`src/rtl/qpll_seq_pkg.sv`:
```
// Shared types, limits and helpers for the QPLL line-rate reconfiguration sequencer.
package qpll_seq_pkg;

  typedef enum logic [3:0] {
    S_IDLE       = 4'd0,
    S_REJECT     = 4'd1,
    S_ASSERT_RST = 4'd2,
    S_RD_SETUP   = 4'd3,
    S_RD_ACCESS  = 4'd4,
    S_WR_SETUP   = 4'd5,
    S_WR_ACCESS  = 4'd6,
    S_RELEASE    = 4'd7,
    S_WAIT_LOCK  = 4'd8,
    S_DONE       = 4'd9
  } seq_state_t;

  typedef enum logic [1:0] {
    ERR_NONE    = 2'd0,
    ERR_RANGE   = 2'd1,
    ERR_SLVERR  = 2'd2,
    ERR_TIMEOUT = 2'd3
  } seq_err_t;

  typedef enum logic [1:0] {
    APB_IDLE   = 2'd0,
    APB_SETUP  = 2'd1,
    APB_ACCESS = 2'd2
  } apb_state_t;

  localparam logic [7:0] FBDIV_MIN    = 8'd16;
  localparam logic [7:0] FBDIV_MAX    = 8'd160;
  localparam logic [7:0] FBDIV_OFFSET = 8'd2;

  function automatic logic fbdiv_in_range(input logic [7:0] mult);
    return (mult >= FBDIV_MIN) && (mult <= FBDIV_MAX);
  endfunction

  function automatic logic [1:0] pll_mask(input logic pll);
    return pll ? 2'b10 : 2'b01;
  endfunction

  // The PLL stays in reset from the hold phase until the FBDIV write completes.
  function automatic logic holds_reset(input seq_state_t st);
    case (st)
      S_ASSERT_RST, S_RD_SETUP, S_RD_ACCESS, S_WR_SETUP, S_WR_ACCESS: return 1'b1;
      default: return 1'b0;
    endcase
  endfunction

endpackage

```
`src/rtl/apb_single_transfer.sv`:
```
// One APB transfer per start pulse; a new start is accepted while idle or on the
// completing pready cycle, so the next SETUP directly follows the previous ACCESS.
module apb_single_transfer
  import qpll_seq_pkg::*;
(
  input  logic        clk,
  input  logic        rst,
  input  logic        start,
  input  logic [9:0]  addr,
  input  logic        write,
  input  logic [15:0] wdata,
  output logic        done,
  output logic [15:0] rdata,
  output logic        slverr,
  output logic        psel,
  output logic        penable,
  output logic        pwrite,
  output logic [9:0]  paddr,
  output logic [15:0] pwdata,
  input  logic [15:0] prdata,
  input  logic        pready,
  input  logic        pslverr
);

  apb_state_t  state_r;
  apb_state_t  state_next_s;
  logic        load_s;
  logic        psel_r;
  logic        penable_r;
  logic        pwrite_r;
  logic [9:0]  paddr_r;
  logic [15:0] pwdata_r;

  // Next APB phase and request capture
  always_comb begin
    state_next_s = state_r;
    load_s       = 1'b0;
    case (state_r)
      APB_IDLE: begin
        if (start) begin
          state_next_s = APB_SETUP;
          load_s       = 1'b1;
        end else begin
          state_next_s = APB_IDLE;
        end
      end
      APB_SETUP: state_next_s = APB_ACCESS;
      APB_ACCESS: begin
        if (pready && start) begin
          state_next_s = APB_SETUP;
          load_s       = 1'b1;
        end else if (pready) begin
          state_next_s = APB_IDLE;
        end else begin
          state_next_s = APB_ACCESS;
        end
      end
      default: state_next_s = APB_IDLE;
    endcase
  end

  // APB phase register
  always_ff @(posedge clk) begin
    if (rst) state_r <= APB_IDLE;
    else     state_r <= state_next_s;
  end

  // Registered bus outputs; address/direction/data held until the next load
  always_ff @(posedge clk) begin
    if (rst) begin
      psel_r    <= 1'b0;
      penable_r <= 1'b0;
      pwrite_r  <= 1'b0;
      paddr_r   <= 10'd0;
      pwdata_r  <= 16'd0;
    end else begin
      psel_r    <= (state_next_s != APB_IDLE);
      penable_r <= (state_next_s == APB_ACCESS);
      if (load_s) begin
        paddr_r  <= addr;
        pwrite_r <= write;
      end
      if (load_s && write) pwdata_r <= wdata;
    end
  end

  assign done    = (state_r == APB_ACCESS) && pready;
  assign slverr  = done && pslverr;
  assign rdata   = prdata;
  assign psel    = psel_r;
  assign penable = penable_r;
  assign pwrite  = pwrite_r;
  assign paddr   = paddr_r;
  assign pwdata  = pwdata_r;

endmodule

```
`src/rtl/qpll_reconfig_sequencer.sv`:
```
// Runtime QPLL line-rate change: hold PLL in reset, read-modify-write FBDIV over APB,
// release and wait for lock with timeout and bounded retry.
module qpll_reconfig_sequencer
  import qpll_seq_pkg::*;
#(
  parameter logic [9:0]  FBDIV_ADDR0  = 10'h014,
  parameter logic [9:0]  FBDIV_ADDR1  = 10'h094,
  parameter int unsigned RESET_CYCLES = 32'd32,
  parameter int unsigned LOCK_TIMEOUT = 32'd156250,
  parameter int unsigned MAX_RETRIES  = 32'd2
) (
  input  logic        clk,
  input  logic        rst,
  input  logic        req_valid,
  output logic        req_ready,
  input  logic        req_pll,
  input  logic [7:0]  req_mult,
  output logic        busy,
  output logic        done,
  output logic [1:0]  err,
  output logic [1:0]  qpll_reset,
  input  logic [1:0]  qpll_lock,
  output logic        psel,
  output logic        penable,
  output logic        pwrite,
  output logic [9:0]  paddr,
  output logic [15:0] pwdata,
  input  logic [15:0] prdata,
  input  logic        pready,
  input  logic        pslverr
);

  localparam int unsigned CNT_MAX = (RESET_CYCLES > LOCK_TIMEOUT) ? RESET_CYCLES : LOCK_TIMEOUT;
  localparam int unsigned CNT_W   = (CNT_MAX > 32'd1) ? $clog2(CNT_MAX) : 32'd1;
  localparam logic [CNT_W-1:0] RST_LAST  = CNT_W'(RESET_CYCLES - 32'd1);
  localparam logic [CNT_W-1:0] LOCK_LAST = CNT_W'(LOCK_TIMEOUT - 32'd1);
  localparam logic [1:0]       RETRY_LIMIT = 2'(MAX_RETRIES);

  seq_state_t       state_r, state_next_s;
  seq_err_t         err_r, err_next_s, err_out_r;
  logic             pll_r, pll_next_s;
  logic [7:0]       mult_r, mult_next_s;
  logic [1:0]       retry_r, retry_next_s;
  logic [CNT_W-1:0] cnt_r;
  logic             busy_r, done_r, idle_r;
  logic [1:0]       qpll_reset_r;

  logic             apb_start_s, apb_write_s, apb_done_s, apb_slverr_s;
  logic [9:0]       apb_addr_s;
  logic [15:0]      apb_wdata_s, apb_rdata_s;
  logic [7:0]       rd_fbdiv_unused_s;
  logic             target_lock_s;

  assign apb_addr_s        = pll_r ? FBDIV_ADDR1 : FBDIV_ADDR0;
  assign apb_wdata_s       = {apb_rdata_s[15:8], mult_r - FBDIV_OFFSET};
  assign rd_fbdiv_unused_s = apb_rdata_s[7:0];
  assign target_lock_s     = qpll_lock[pll_r];

  // Sequencer next state, request context and APB commands
  always_comb begin
    state_next_s = state_r;
    err_next_s   = err_r;
    pll_next_s   = pll_r;
    mult_next_s  = mult_r;
    retry_next_s = retry_r;
    apb_start_s  = 1'b0;
    apb_write_s  = 1'b0;
    case (state_r)
      S_IDLE: begin
        if (req_valid) begin
          pll_next_s   = req_pll;
          mult_next_s  = req_mult;
          retry_next_s = 2'd0;
          if (fbdiv_in_range(req_mult)) begin
            err_next_s   = ERR_NONE;
            state_next_s = S_ASSERT_RST;
          end else begin
            err_next_s   = ERR_RANGE;
            state_next_s = S_REJECT;
          end
        end else begin
          state_next_s = S_IDLE;
        end
      end
      S_REJECT: state_next_s = S_DONE;
      S_ASSERT_RST: begin
        if (cnt_r == RST_LAST) begin
          // Retries only re-pulse reset; FBDIV was already written.
          if (retry_r == 2'd0) begin
            state_next_s = S_RD_SETUP;
            apb_start_s  = 1'b1;
          end else begin
            state_next_s = S_RELEASE;
          end
        end else begin
          state_next_s = S_ASSERT_RST;
        end
      end
      S_RD_SETUP: state_next_s = S_RD_ACCESS;
      S_RD_ACCESS: begin
        if (apb_done_s && apb_slverr_s) begin
          err_next_s   = ERR_SLVERR;
          state_next_s = S_RELEASE;
        end else if (apb_done_s) begin
          state_next_s = S_WR_SETUP;
          apb_start_s  = 1'b1;
          apb_write_s  = 1'b1;
        end else begin
          state_next_s = S_RD_ACCESS;
        end
      end
      S_WR_SETUP: state_next_s = S_WR_ACCESS;
      S_WR_ACCESS: begin
        if (apb_done_s) begin
          err_next_s   = apb_slverr_s ? ERR_SLVERR : err_r;
          state_next_s = S_RELEASE;
        end else begin
          state_next_s = S_WR_ACCESS;
        end
      end
      S_RELEASE: begin
        if (err_r == ERR_SLVERR) state_next_s = S_DONE;
        else                     state_next_s = S_WAIT_LOCK;
      end
      S_WAIT_LOCK: begin
        if (target_lock_s) begin
          state_next_s = S_DONE;
        end else if (cnt_r == LOCK_LAST) begin
          if (retry_r == RETRY_LIMIT) begin
            err_next_s   = ERR_TIMEOUT;
            state_next_s = S_DONE;
          end else begin
            retry_next_s = retry_r + 2'd1;
            state_next_s = S_ASSERT_RST;
          end
        end else begin
          state_next_s = S_WAIT_LOCK;
        end
      end
      S_DONE:  state_next_s = S_IDLE;
      default: state_next_s = S_IDLE;
    endcase
  end

  // State, context and shared wait counter (cleared on every state entry)
  always_ff @(posedge clk) begin
    if (rst) begin
      state_r <= S_IDLE;
      err_r   <= ERR_NONE;
      pll_r   <= 1'b0;
      mult_r  <= 8'd0;
      retry_r <= 2'd0;
      cnt_r   <= {CNT_W{1'b0}};
    end else begin
      state_r <= state_next_s;
      err_r   <= err_next_s;
      pll_r   <= pll_next_s;
      mult_r  <= mult_next_s;
      retry_r <= retry_next_s;
      if ((state_next_s != state_r) || (state_r == S_IDLE)) cnt_r <= {CNT_W{1'b0}};
      else                                                    cnt_r <= cnt_r + CNT_W'(32'd1);
    end
  end

  // Registered status and PLL reset outputs, aligned with the state they describe
  always_ff @(posedge clk) begin
    if (rst) begin
      idle_r       <= 1'b1;
      busy_r       <= 1'b0;
      done_r       <= 1'b0;
      err_out_r    <= ERR_NONE;
      qpll_reset_r <= 2'b00;
    end else begin
      idle_r       <= (state_next_s == S_IDLE);
      busy_r       <= (state_next_s != S_IDLE);
      done_r       <= (state_next_s == S_DONE);
      err_out_r    <= (state_next_s == S_DONE) ? err_next_s : ERR_NONE;
      qpll_reset_r <= holds_reset(state_next_s) ? pll_mask(pll_next_s) : 2'b00;
    end
  end

  apb_single_transfer u_apb (
    .clk     (clk),
    .rst     (rst),
    .start   (apb_start_s),
    .addr    (apb_addr_s),
    .write   (apb_write_s),
    .wdata   (apb_wdata_s),
    .done    (apb_done_s),
    .rdata   (apb_rdata_s),
    .slverr  (apb_slverr_s),
    .psel    (psel),
    .penable (penable),
    .pwrite  (pwrite),
    .paddr   (paddr),
    .pwdata  (pwdata),
    .prdata  (prdata),
    .pready  (pready),
    .pslverr (pslverr)
  );

  assign req_ready  = idle_r & ~rst;
  assign busy       = busy_r;
  assign done       = done_r;
  assign err        = err_out_r;
  assign qpll_reset = qpll_reset_r;

endmodule

```
`config.mk`:
```
export PLATFORM = asap7
export DESIGN_NAME = qpll_reconfig_sequencer
export DESIGN_NICKNAME = d
export VERILOG_FILES = /design/src/rtl/qpll_seq_pkg.sv /design/src/rtl/apb_single_transfer.sv /design/src/rtl/qpll_reconfig_sequencer.sv
export SDC_FILE = /design/constraint.sdc
export NUM_CORES = 1
export LEC_CHECK = 0
export ABC_AREA = 0
export BUFFER_PORTS_ARGS = -buffer_cell BUFx2_ASAP7_75t_R
export CORE_AREA = 2 2 11.6 11.8
export CORNER = TC
export CTS_CLUSTER_DIAMETER = 5
export CTS_CLUSTER_SIZE = 8
export DETAILED_ROUTE_END_ITERATION = 6
export DIE_AREA = 0 0 13.6 13.8
export GPL_ROUTABILITY_DRIVEN = 1
export PLACE_DENSITY = 0.77
export SKIP_LAST_GASP = 1
export SYNTH_ARGS = -nofsm -noshare
export SYNTH_HDL_FRONTEND = slang
export SYNTH_SLANG_ARGS = --single-unit
```
`constraint.sdc`:
```
# times in ps, capacitances in fF
create_clock -name clk -period 330 [get_ports clk]
set_clock_uncertainty 10 [all_clocks]
set_input_delay 66 -clock clk [delete_from_list [all_inputs] [get_ports clk]]
set_output_delay 66 -clock clk [all_outputs]
set_load 5 [all_outputs]
```
==> results of run 1 <==
-- sequential cells by signal, indices dropped and copies added (netlist names) --
register and count:
retry_r 2, u_apb.penable 1, u_apb.state_r 1, err 2, qpll_reset 2, mult_r 8, u_apb.pwrite 1, idle_r 1
u_apb.psel 1, state_r 4, u_apb.pwdata 16, busy 1, pll_r 1, done 1, err_r 2, cnt_r 18
u_apb.paddr 2
-- worst min-delay path by stage --
| stage | slack (ps) | cells after the start | endpoint |
|---|---|---|---|
| 3_5_place_dp | 57 | 2 | u_apb.pwdata[3] |
| 4_1_cts | 15 | 2 | u_apb.pwdata[9] |
| 5_1_grt | 10 | 2 | u_apb.pwdata[10] |
| 2_1_floorplan | 53 | 1 | state_r[3] |
| 3_3_place_gp | 56 | 2 | u_apb.pwdata[4] |
| 6_report | 18 | 2 | u_apb.pwdata[9] |
-- final cells by class --
| class | count | area, sq um | area share (%) |
|---|---|---|---|
| multi-input cells | 216 | 23.42 | 41.11 |
| clock inverters | 2 | 0.1750 | 0.3071 |
| flip-flops and latches | 64 | 18.66 | 32.76 |
| inverters | 47 | 2.056 | 3.609 |
| well taps | 70 | 2.041 | 3.583 |
| clock buffers | 14 | 2.522 | 4.428 |
| repair buffers | 95 | 7.786 | 13.67 |
| tie cells | 7 | 0.3062 | 0.5375 |
-- per-layer routing --
metal  wire, microns  share of wire [%]  up-vias
M7                 0                  0        -
M6                 0                  0        0
M5                25                2.7        0
M4                71                7.8       34
M3               443                 48      179
M2               374                 41     1750
M1                 -                  -     1344
-- power breakdown --
group          switching (mW)  total (mW)  internal, mW
clock                  0.0906       0.246         0.156
sequential             0.0107       0.261         0.251
combinational          0.0805       0.160        0.0791
total                   0.182       0.667         0.485
-- worst register-to-register path, stage delays in order, from the launching register on --
cell and delay (ps):
DFFHQNx1 60, AND5x1 47, AND4x2 44, AND5x2 48, NAND2x1 12, OA211x2 42, AND3x2 34, AND2x4 27
-- layout by cell type (no fill, tap or decap), types with 3 or more instances in the layout --
cell	instances
AND2x2	9
AND2x4	11
AND3x1	18
AND3x2	4
AND4x1	6
AND4x2	4
AND5x1	3
AND5x2	3
AO21x1	11
AOI21x1	5
BUFx2	61
BUFx24	4
BUFx3	39
BUFx6f	4
DFFHQNx1	64
INVx1	47
NAND2x1	36
NOR2x1	16
OA211x2	26
OA21x2	8
OAI21x1	8
OR2x2	7
OR3x1	15
OR4x1	4
TIELOx1	7
XNOR2x2	6
XOR2x2	6
-- repair_timing --
action,in CTS,in global routing
hold endpoints to repair,0,0
pin swaps,0,9
setup buffers,1,12
setup endpoints to repair,6,19
gates resized for setup,0,10
gates cloned,1,1
-- logic make-up after synthesis --
family,synth area share (%)
other,0.09582
flip-flops,40.88
XOR/XNOR,4.216
AO/OA/AOI/OAI,16.35
AND/OR/NAND/NOR,29.54
buffers and inverters,8.911
==> run_summary.xml, run 1 <==
<?xml version="1.0" encoding="UTF-8"?>
<metrics>
  <group name="setup_path">
    <metric name="critical-path-top-delay-family" unit="">simple AND/OR/NAND/NOR gates</metric>
    <metric name="crit_required" unit="ps">383</metric>
    <metric name="cp.arrival" unit="ps">378</metric>
    <metric name="worstSetupEndpointType" unit="">register</metric>
    <metric name="startpoint" unit="">cnt_r[12]</metric>
    <metric name="setup_slack_of_the_most_critical_reg_to_reg_path" unit="ps">5</metric>
    <metric name="cp_slowest_stage_delay" unit="ps">60</metric>
    <metric name="r2r_cells" unit="">7</metric>
    <metric name="critical-path-slowest-cell" unit="">DFFHQNx1</metric>
    <metric name="crit_buf_inv" unit="">0</metric>
    <metric name="critical_path.reg2reg.startpoint" unit="">cnt_r[12]</metric>
    <metric name="critical_path_end" unit="">cnt_r[17]</metric>
    <metric name="critical_path_peak_fanout" unit="">9</metric>
    <metric name="setup.worst_path.start_class" unit="">register</metric>
    <metric name="timing.critical_path.cells" unit="">AND5x1, AND4x2, AND5x2, NAND2x1, OA211x2, AND3x2, AND2x4</metric>
    <metric name="total_number_of_cells_along_the_worst_setup_path" unit="">7</metric>
    <metric name="r2r_end" unit="">cnt_r[17]</metric>
    <metric name="criticalPathCategory" unit="">register to register</metric>
  </group>
  <group name="routing">
    <metric name="routed_wire_length_per_instance" unit="microns">1.775</metric>
    <metric name="drc_errors" unit="">0</metric>
    <metric name="final_antenna_net_count" unit="">0</metric>
    <metric name="routed_via_density" unit="">6.421</metric>
    <metric name="vias" unit="">3307</metric>
    <metric name="totalWireLength" unit="microns">914</metric>
    <metric name="drtPass1Iterations" unit="">3</metric>
    <metric name="detailedRoute.firstIterationViolations" unit="">138</metric>
  </group>
  <group name="logic_synthesis">
    <metric name="synthTopCellsByArea" unit="">DFFHQNx1 (41%), NAND2x1 (6.9%), OA211x2 (6.6%)</metric>
    <metric name="synth_top_cells_by_count" unit="">DFFHQNx1 (64), INVx1 (47), NAND2x1 (36), OA211x2 (26), BUFx2 (20)</metric>
    <metric name="synth_top_flop_cell" unit="">DFFHQNx1</metric>
    <metric name="syn-cell-area" unit="sq um">45.65</metric>
    <metric name="post_synth_num_cell_types" unit="">34</metric>
    <metric name="ys_seq_area_share" unit="%">40.88</metric>
    <metric name="synthesis.instances" unit="">349</metric>
    <metric name="synth.ff_latch_count" unit="">64</metric>
    <metric name="yosys.area.top_type_share" unit="%">40.88</metric>
    <metric name="synth_largest_area_cell" unit="">DFFHQNx1</metric>
    <metric name="synth_area_per_cell" unit="sq um">0.1308</metric>
    <metric name="async_flop_share" unit="%">0</metric>
    <metric name="synth.yosys.warnings" unit="">1</metric>
    <metric name="synthMostInstantiatedCell" unit="">DFFHQNx1</metric>
  </group>
  <group name="clocking">
    <metric name="post_cts_hold_buffer_count" unit="">0</metric>
    <metric name="clock_sinks" unit="">64</metric>
    <metric name="cts_buffer_depth" unit="">2</metric>
    <metric name="tritoncts" unit="">built</metric>
    <metric name="cts_max_level" unit="">3</metric>
    <metric name="clkLatencyLatePin" unit="ps">65</metric>
    <metric name="numCtsBuffers" unit="">9</metric>
    <metric name="clk_pin_slew_worst_paths" unit="ps">38</metric>
    <metric name="root_buffer" unit="">BUFx2</metric>
  </group>
  <group name="run">
    <metric name="drv_cap" unit="">0</metric>
  </group>
  <group name="grt">
    <metric name="globalRoute.totalOverflow" unit="">0</metric>
    <metric name="vias_in_the_first_global_route" unit="">3025</metric>
    <metric name="globalRoutem4Util" unit="%">2.006</metric>
    <metric name="grt_start_max_net_pins" unit="">31</metric>
    <metric name="track_usage" unit="%">5.687</metric>
    <metric name="grt-busiest-layer" unit="">M2</metric>
    <metric name="grt_pass1_wl" unit="microns">1420</metric>
    <metric name="global_route.usage.m2" unit="%">13.22</metric>
    <metric name="grt_util_m3" unit="%">10.93</metric>
  </group>
  <group name="timing">
    <metric name="final.setup.worst_slack" unit="ps">4.960</metric>
    <metric name="setup_viol_count_final" unit="">0</metric>
    <metric name="timing.final.max_slew_violations" unit="">0</metric>
    <metric name="hold_violations" unit="">0</metric>
    <metric name="finalCriticalPeriod" unit="ps">325.0</metric>
    <metric name="max-slew-margin-rel" unit="%">76.02</metric>
    <metric name="final.period_utilization" unit="%">98.50</metric>
    <metric name="tightestPinTransition" unit="ps">76.73</metric>
    <metric name="rsz_0062_raised_after_global_routing" unit="">yes</metric>
    <metric name="hold_ws" unit="ps">17.52</metric>
    <metric name="maxClockFrequency" unit="MHz">3077</metric>
    <metric name="timing.setup.tns" unit="ps">0</metric>
  </group>
  <group name="worst_hold_path">
    <metric name="hold_path.class" unit="">primary input to register</metric>
    <metric name="min-delay-start" unit="">prdata[9]</metric>
  </group>
  <group name="pwr">
    <metric name="post-layout-total-power" unit="mW">0.6672</metric>
    <metric name="ir_drop" unit="mV">4.093</metric>
    <metric name="power_density" unit="nW/um^2">11710</metric>
    <metric name="power_leakage" unit="nW">58.40</metric>
  </group>
  <group name="final_layout">
    <metric name="stdcell_area" unit="sq um">56.96</metric>
    <metric name="layout.filler_cells" unit="">440</metric>
    <metric name="area_added_between_synthesis_and_finish" unit="%">24.78</metric>
    <metric name="layoutNonFillerInstCount" unit="">515</metric>
    <metric name="antenna-diode-count" unit="">0</metric>
    <metric name="layout.core_utilization" unit="%">63.43</metric>
    <metric name="fin_nets" unit="">472</metric>
    <metric name="ratio_of_cells_with_drive_above_1_in_the_final_layout" unit="%">44.49</metric>
  </group>
  <group name="placement">
    <metric name="instance_area_after_placement" unit="sq um">52.42</metric>
    <metric name="portbufs" unit="">52</metric>
    <metric name="dp.final_hpwl" unit="microns">664.7</metric>
    <metric name="place_inst" unit="">484</metric>
    <metric name="finalWeightedCongestion" unit="">0.5849</metric>
    <metric name="worst_slack_at_placement" unit="ps">-18.37</metric>
  </group>
  <group name="outcome">
    <metric name="outcome" unit="">finished clean</metric>
  </group>
  <group name="floorplan">
    <metric name="design.die.area" unit="sq um">187.7</metric>
    <metric name="die_h" unit="microns">13.80</metric>
    <metric name="floorplan.initialDensity" unit="%">50.83</metric>
    <metric name="row_count" unit="">35</metric>
    <metric name="die_width" unit="microns">13.60</metric>
    <metric name="core" unit="sq um">89.81</metric>
    <metric name="top_level_ports" unit="">68</metric>
  </group>
</metrics>
Note: power is estimated with default switching activity, not from simulation.
==> run 2, diff against run 1 <==
--- a/config.mk
+++ b/config.mk
@@ -7,14 +7,15 @@
 export LEC_CHECK = 0
 export ABC_AREA = 0
 export BUFFER_PORTS_ARGS = -buffer_cell BUFx2_ASAP7_75t_R
-export CORE_AREA = 2 2 11.6 11.8
+export CORE_AREA = 2 2 11.3 11.5
 export CORNER = TC
+export CTS_BUF_LIST = BUFx4_ASAP7_75t_R
 export CTS_CLUSTER_DIAMETER = 5
 export CTS_CLUSTER_SIZE = 8
 export DETAILED_ROUTE_END_ITERATION = 6
-export DIE_AREA = 0 0 13.6 13.8
+export DIE_AREA = 0 0 13.3 13.5
 export GPL_ROUTABILITY_DRIVEN = 1
-export PLACE_DENSITY = 0.77
+export PLACE_DENSITY = 0.78
 export SKIP_LAST_GASP = 1
 export SYNTH_ARGS = -nofsm -noshare
 export SYNTH_HDL_FRONTEND = slang
==> constraint.sdc (replaced) <==
# times in ps, capacitances in fF
create_clock -name clk -period 316 [get_ports clk]
set_clock_uncertainty 10 [all_clocks]
set_input_delay 63.2 -clock clk [delete_from_list [all_inputs] [get_ports clk]]
set_output_delay 63.2 -clock clk [all_outputs]
set_load 5 [all_outputs]
==> run 2 against run 1 <==
Compared with the run above:
- the run now ends with negative setup slack unresolved
- clock power shrank 38%
- clock-buffer cell count shrank 4
- hold slack gained 2.4 ps
- worst setup slack lost 5.9 ps
- via count grew 0.27%
- flip-flop and latch count is the same
- critical endpoint is now busy
- sequential power grew 5%
- cell count grew 0.97%
- largest cell class unchanged
==> run_summary.xml, run 2 (synthesis gave the netlist of run 1 again) <==
<?xml version="1.0" encoding="UTF-8"?>
<metrics>
  <group name="outcome">
    <metric name="outcome" unit="">finished with violations</metric>
    <metric name="violations" unit="">negative setup slack</metric>
  </group>
  <group name="timing">
    <metric name="finalCriticalPeriod" unit="ps">317.0</metric>
    <metric name="final.setup.worst_slack" unit="ps">-0.9643</metric>
    <metric name="final.period_utilization" unit="%">100.3</metric>
    <metric name="hold_violations" unit="">0</metric>
    <metric name="timing.setup.tns" unit="ps">-0.9643</metric>
    <metric name="timing.final.max_slew_violations" unit="">0</metric>
    <metric name="maxClockFrequency" unit="MHz">3155</metric>
    <metric name="max-slew-margin-rel" unit="%">79.54</metric>
    <metric name="tightestPinTransition" unit="ps">65.47</metric>
    <metric name="rsz_0062_raised_after_global_routing" unit="">yes</metric>
    <metric name="setup_viol_count_final" unit="">1</metric>
    <metric name="hold_ws" unit="ps">19.95</metric>
  </group>
  <group name="routing">
    <metric name="vias" unit="">3316</metric>
    <metric name="routed_wire_length_per_instance" unit="microns">1.731</metric>
    <metric name="final_antenna_net_count" unit="">0</metric>
    <metric name="wl_m4" unit="microns">73</metric>
    <metric name="routed-wl-m3" unit="microns">438</metric>
    <metric name="detailedRoute.firstIterationViolations" unit="">61</metric>
    <metric name="detail_route.wirelength.m2" unit="microns">354</metric>
    <metric name="totalWireLength" unit="microns">900</metric>
    <metric name="drc_errors" unit="">0</metric>
    <metric name="drtPass1Iterations" unit="">4</metric>
    <metric name="routed_via_density" unit="">6.377</metric>
  </group>
  <group name="final_layout">
    <metric name="layout_commonest_cell" unit="">DFFHQNx1</metric>
    <metric name="mostFrequentLayoutCells" unit="">DFFHQNx1 (64), BUFx2 (52), INVx1 (47), BUFx3 (47), NAND2x1 (36)</metric>
    <metric name="antenna-diode-count" unit="">0</metric>
    <metric name="fin_nets" unit="">479</metric>
    <metric name="largest_register" unit="">cnt_r</metric>
    <metric name="area_added_between_synthesis_and_finish" unit="%">22.96</metric>
    <metric name="largest_register_ffs" unit="">18</metric>
    <metric name="ratio_of_cells_with_drive_above_1_in_the_final_layout" unit="%">45.13</metric>
  </group>
  <group name="pwr">
    <metric name="power_leakage" unit="nW">57.29</metric>
    <metric name="ir_drop" unit="mV">2.886</metric>
    <metric name="post-layout-total-power" unit="mW">0.5886</metric>
    <metric name="power_density" unit="nW/um^2">10490</metric>
  </group>
  <group name="setup_path">
    <metric name="critical_path_peak_fanout" unit="">4</metric>
    <metric name="cp.arrival" unit="ps">356</metric>
    <metric name="crit_required" unit="ps">355</metric>
    <metric name="criticalPathCategory" unit="">register to register</metric>
    <metric name="worstSetupEndpointType" unit="">register</metric>
    <metric name="setup.worst_path.start_class" unit="">register</metric>
  </group>
  <group name="clocking">
    <metric name="numCtsBuffers" unit="">9</metric>
    <metric name="clkLatencyLatePin" unit="ps">62</metric>
    <metric name="cts_max_level" unit="">3</metric>
    <metric name="root_buffer" unit="">BUFx4</metric>
    <metric name="clk_pin_slew_worst_paths" unit="ps">24</metric>
    <metric name="post_cts_hold_buffer_count" unit="">0</metric>
    <metric name="cts_buffer_depth" unit="">2</metric>
    <metric name="clock_sinks" unit="">64</metric>
    <metric name="tritoncts" unit="">built</metric>
  </group>
  <group name="placement">
    <metric name="dp.final_hpwl" unit="microns">675</metric>
    <metric name="worst_slack_at_placement" unit="ps">-29.43</metric>
    <metric name="portbufs" unit="">52</metric>
    <metric name="finalWeightedCongestion" unit="">0.5819</metric>
  </group>
  <group name="grt">
    <metric name="vias_in_the_first_global_route" unit="">3169</metric>
    <metric name="track_usage" unit="%">6.091</metric>
    <metric name="grt_start_max_net_pins" unit="">33</metric>
    <metric name="grt_pass1_wl" unit="microns">1453</metric>
    <metric name="globalRoute.totalOverflow" unit="">0</metric>
  </group>
  <group name="floorplan">
    <metric name="design.die.area" unit="sq um">179.6</metric>
    <metric name="row_count" unit="">34</metric>
    <metric name="top_level_ports" unit="">68</metric>
    <metric name="die_width" unit="microns">13.30</metric>
    <metric name="die_h" unit="microns">13.50</metric>
    <metric name="floorplan.initialDensity" unit="%">53.85</metric>
    <metric name="core" unit="sq um">84.77</metric>
  </group>
  <group name="worst_hold_path">
    <metric name="hold_path.class" unit="">primary input to register</metric>
  </group>
  <group name="run">
    <metric name="drv_cap" unit="">0</metric>
  </group>
</metrics>
run 2: changes by cell type in the layout (fill, tap and decap cells not counted), sizes merged:
cell,delta
AND3,-1
INV,+4
BUF,+4
run 2: path summary, 6_finish.rpt:
check,to,slack [ps],startpoint,cells past startpoint
worst max-delay path,busy,-1,cnt_r[6],9
worst min-delay path,u_apb.pwdata[11],20,prdata[11],2
worst max register to register,busy,-1,cnt_r[6],9
worst min register to register,u_apb.pwdata[3],57,u_apb.pwdata[3],2
run 2: worst max-delay path: stages, from the launching register on:
cell and delay [ps]:
DFFHQNx1 65, INVx1 21, AND4x2 43, AND5x1 41
AO221x1 32, OAI21x1 20, BUFx3 27, AND4x1 18
BUFx3 19, NOR2x1 8
run 2: what timing repair did:
action / in CTS / in global routing
setup endpoints to repair: 20 / 36
resized for setup: 0 / 3
pin swaps: 0 / 13
cloned: 1 / 0
setup buffers: 1 / 6
hold endpoints to repair: 0 / 0
run 2: metal layers:
metal | up-vias | GRT usage [%] | part of all wire, %
M7 | - | 0 | 0
M3 | 181 | 12.65 | 49
M5 | 0 | 2.134 | 3.7
M1 | 1356 | - | -
M2 | 1744 | 13.01 | 39
M6 | 0 | 0 | 0
M4 | 35 | 1.726 | 8.1
run 2: final cells by class:
| class | instances | area [sq um] |
|---|---|---|
| Tie cell | 7 | 0.3062 |
| Inverter | 47 | 2.056 |
| Timing Repair Buffer | 103 | 8.486 |
| Fill cell | 430 | 28.64 |
| Clock inverter | 6 | 0.4374 |
| Tap cell | 68 | 1.983 |
| Multi-Input combinational cell | 215 | 23.18 |
| Sequential cell | 64 | 18.66 |
| Clock buffer | 10 | 1.021 |
run 2: stage by stage:
stage	cells	util [%]	instance area, sq um
final	520	66.22	56.13
after global routing	520	66.22	56.13
after CTS	514	65.36	55.40
after detailed placement	496	63.42	53.76
after global placement	496	63.42	53.76
after floorplan	355	-	45.93
run 2: power by group:
part	internal, mW	switching, mW	total [mW]
Sequential	0.263	0.0113	0.274
Combinational	0.0798	0.0816	0.161
Clock	0.0637	0.0896	0.153
==> run 3, diff against run 2 <==
--- a/config.mk
+++ b/config.mk
@@ -7,15 +7,15 @@
 export LEC_CHECK = 0
 export ABC_AREA = 0
 export BUFFER_PORTS_ARGS = -buffer_cell BUFx2_ASAP7_75t_R
-export CORE_AREA = 2 2 11.3 11.5
+export CORE_AREA = 2 2 12.2 12.4
 export CORNER = TC
 export CTS_BUF_LIST = BUFx4_ASAP7_75t_R
 export CTS_CLUSTER_DIAMETER = 5
 export CTS_CLUSTER_SIZE = 8
 export DETAILED_ROUTE_END_ITERATION = 6
-export DIE_AREA = 0 0 13.3 13.5
+export DIE_AREA = 0 0 14.2 14.4
 export GPL_ROUTABILITY_DRIVEN = 1
-export PLACE_DENSITY = 0.78
+export PLACE_DENSITY = 0.67
 export SKIP_LAST_GASP = 1
 export SYNTH_ARGS = -nofsm -noshare
 export SYNTH_HDL_FRONTEND = slang
==> constraint.sdc (replaced) <==
# times in ps, capacitances in fF
create_clock -name clk -period 400 [get_ports clk]
set_clock_uncertainty 10 [all_clocks]
set_input_delay 80 -clock clk [delete_from_list [all_inputs] [get_ports clk]]
set_output_delay 80 -clock clk [all_outputs]
set_load 5 [all_outputs]
==> run 3 against run 2 <==
Compared with the run above:
- the flow now finishes without violations
- die area up 14%
- total power down 25%
- hold slack better by 18 ps
- first-iteration DRC count up 38%
- critical path depth down 2
- clock-buffer cell count down 1
- cell area down 7.4%
- critical path type unchanged
==> run_summary.xml, run 3 (synthesis gave the netlist of run 1 again) <==
<?xml version="1.0" encoding="UTF-8"?>
<metrics>
  <group name="outcome">
    <metric name="outcome" unit="">finished clean</metric>
  </group>
  <group name="setup_path">
    <metric name="timing.critical_path.cells" unit="">OR4x1, OR3x1, OR3x1, OR2x2, OR3x1, XOR2x2, AND2x4</metric>
    <metric name="r2r_end" unit="">cnt_r[17]</metric>
    <metric name="critical_path.reg2reg.startpoint" unit="">cnt_r[2]</metric>
    <metric name="most_frequent_cell_on_critical_path" unit="">OR3x1</metric>
    <metric name="crit_buf_inv" unit="">0</metric>
    <metric name="critical-path-slowest-cell" unit="">DFFHQNx1</metric>
    <metric name="worstSetupEndpointType" unit="">register</metric>
    <metric name="r2r_cells" unit="">7</metric>
    <metric name="criticalPathCategory" unit="">register to register</metric>
    <metric name="critical-path-top-delay-family" unit="">simple AND/OR/NAND/NOR gates</metric>
    <metric name="setup_slack_of_the_most_critical_reg_to_reg_path" unit="ps">33</metric>
    <metric name="critical_path_peak_fanout" unit="">7</metric>
    <metric name="cp_slowest_stage_delay" unit="ps">67</metric>
    <metric name="setup.worst_path.start_class" unit="">register</metric>
    <metric name="crit_required" unit="ps">440</metric>
    <metric name="cp.arrival" unit="ps">407</metric>
  </group>
  <group name="worst_hold_path">
    <metric name="min_delay_worst_endpoint" unit="">u_apb.pwdata[10]</metric>
    <metric name="min-delay-start" unit="">prdata[10]</metric>
    <metric name="hold_path.class" unit="">primary input to register</metric>
    <metric name="hold_depth" unit="">2</metric>
  </group>
  <group name="run">
    <metric name="drv_cap" unit="">0</metric>
  </group>
  <group name="pwr">
    <metric name="post-layout-total-power" unit="mW">0.4436</metric>
    <metric name="ir_drop" unit="mV">3.023</metric>
    <metric name="power_leakage" unit="nW">48.49</metric>
    <metric name="power_density" unit="nW/um^2">8530</metric>
  </group>
  <group name="placement">
    <metric name="finalWeightedCongestion" unit="">0.5866</metric>
    <metric name="portbufs" unit="">52</metric>
    <metric name="dp.final_hpwl" unit="microns">632.8</metric>
    <metric name="place_inst" unit="">467</metric>
  </group>
  <group name="final_layout">
    <metric name="layout.filler_cells" unit="">544</metric>
    <metric name="area_added_between_synthesis_and_finish" unit="%">13.93</metric>
    <metric name="layoutNonFillerInstCount" unit="">482</metric>
    <metric name="ratio_of_cells_with_drive_above_1_in_the_final_layout" unit="%">38.48</metric>
    <metric name="largest_register" unit="">cnt_r</metric>
    <metric name="layout_commonest_cell" unit="">DFFHQNx1</metric>
    <metric name="mostFrequentLayoutCells" unit="">DFFHQNx1 (64), BUFx2 (52), INVx1 (47)</metric>
    <metric name="fin_nets" unit="">436</metric>
    <metric name="largest_register_ffs" unit="">18</metric>
    <metric name="antenna-diode-count" unit="">0</metric>
  </group>
  <group name="clocking">
    <metric name="clkLatencyLatePin" unit="ps">63</metric>
    <metric name="numCtsBuffers" unit="">9</metric>
    <metric name="post_cts.resized_instances" unit="">0</metric>
    <metric name="clock_sinks" unit="">64</metric>
    <metric name="root_buffer" unit="">BUFx4</metric>
    <metric name="post_cts_hold_buffer_count" unit="">0</metric>
    <metric name="clk_pin_slew_worst_paths" unit="ps">23</metric>
    <metric name="tritoncts" unit="">built</metric>
    <metric name="cts_buffer_depth" unit="">2</metric>
    <metric name="cts_max_level" unit="">3</metric>
    <metric name="post-cts-setup-buffer-count" unit="">0</metric>
  </group>
  <group name="grt">
    <metric name="globalRoute.totalOverflow" unit="">0</metric>
    <metric name="vias_in_the_first_global_route" unit="">2777</metric>
    <metric name="grt_pass1_wl" unit="microns">1322</metric>
    <metric name="track_usage" unit="%">4.959</metric>
    <metric name="grt_start_max_net_pins" unit="">33</metric>
  </group>
  <group name="routing">
    <metric name="routed_wire_length_per_instance" unit="microns">1.734</metric>
    <metric name="vias" unit="">3042</metric>
    <metric name="routed_via_density" unit="">6.311</metric>
    <metric name="drtPass1Iterations" unit="">2</metric>
    <metric name="detailedRoute.firstIterationViolations" unit="">84</metric>
    <metric name="drc_errors" unit="">0</metric>
    <metric name="totalWireLength" unit="microns">836</metric>
    <metric name="final_antenna_net_count" unit="">0</metric>
  </group>
  <group name="floorplan">
    <metric name="die_width" unit="microns">14.20</metric>
    <metric name="floorplan.initialDensity" unit="%">45.25</metric>
    <metric name="core" unit="sq um">100.9</metric>
    <metric name="die_h" unit="microns">14.40</metric>
    <metric name="top_level_ports" unit="">68</metric>
    <metric name="row_count" unit="">37</metric>
    <metric name="design.die.area" unit="sq um">204.5</metric>
  </group>
  <group name="timing">
    <metric name="timing.setup.tns" unit="ps">0</metric>
    <metric name="max-slew-margin-rel" unit="%">68.99</metric>
    <metric name="rsz_0062_raised_after_global_routing" unit="">no</metric>
    <metric name="finalCriticalPeriod" unit="ps">367.2</metric>
    <metric name="tightestPinTransition" unit="ps">99.24</metric>
    <metric name="setup_viol_count_final" unit="">0</metric>
    <metric name="hold_violations" unit="">0</metric>
    <metric name="timing.final.max_slew_violations" unit="">0</metric>
    <metric name="final.period_utilization" unit="%">91.81</metric>
    <metric name="maxClockFrequency" unit="MHz">2723</metric>
  </group>
</metrics>
## run 3: final cells by class
cell class	count	area, sq um	area share, %
well taps	74	2.158	4.149
tie cells	7	0.3062	0.5887
clock buffers	9	0.9185	1.766
flip-flops and latches	64	18.66	35.88
multi-input cells	214	22.88	43.99
repair buffers	61	4.578	8.803
inverters	47	2.056	3.953
clock inverters	6	0.4520	0.8691
## run 3: metrics by stage
stage	util (%)	hold WS, ps	cell area [sq um]	setup WS, ps
finish	51.55	37.84	52.01	32.77
global route	51.55	33.10	52.01	20.72
CTS	51.55	36.55	52.01	31.65
detailed placement	50.20	56.10	50.64	22.84
global placement	50.20	56.41	50.64	22.70
floorplan	-	54.29	45.91	46.52
## run 3: worst max path at each step
stage                      from  slack (ps)  cells past startpoint         to
global placement    req_mult[4]          23                      8  cnt_r[13]
CTS                    cnt_r[2]          32                      7  cnt_r[17]
floorplan              cnt_r[0]          47                      7  cnt_r[17]
detailed placement  req_mult[4]          23                      8  cnt_r[13]
finish                 cnt_r[2]          33                      7  cnt_r[17]
global route           cnt_r[2]          21                      7  cnt_r[17]
## run 3: report_power, final
part | total (mW) | internal [mW] | leakage (nW) | switching (mW)
Sequential | 0.216 | 0.207 | 14.1 | 0.00828
Combinational | 0.111 | 0.0511 | 32.8 | 0.0603
Clock | 0.116 | 0.0461 | 1.56 | 0.0703
Total | 0.444 | 0.305 | 48.5 | 0.139
## run 3: layer usage
layer / global-route usage [%] / vias up / wire length, microns
M3: 8.894 / 146 / 374
M4: 1.939 / 35 / 64
M6: 0 / 0 / 0
M5: 1.751 / 0 / 27
M1: - / 1267 / -
M2: 11.79 / 1594 / 370
M7: 0 / - / 0
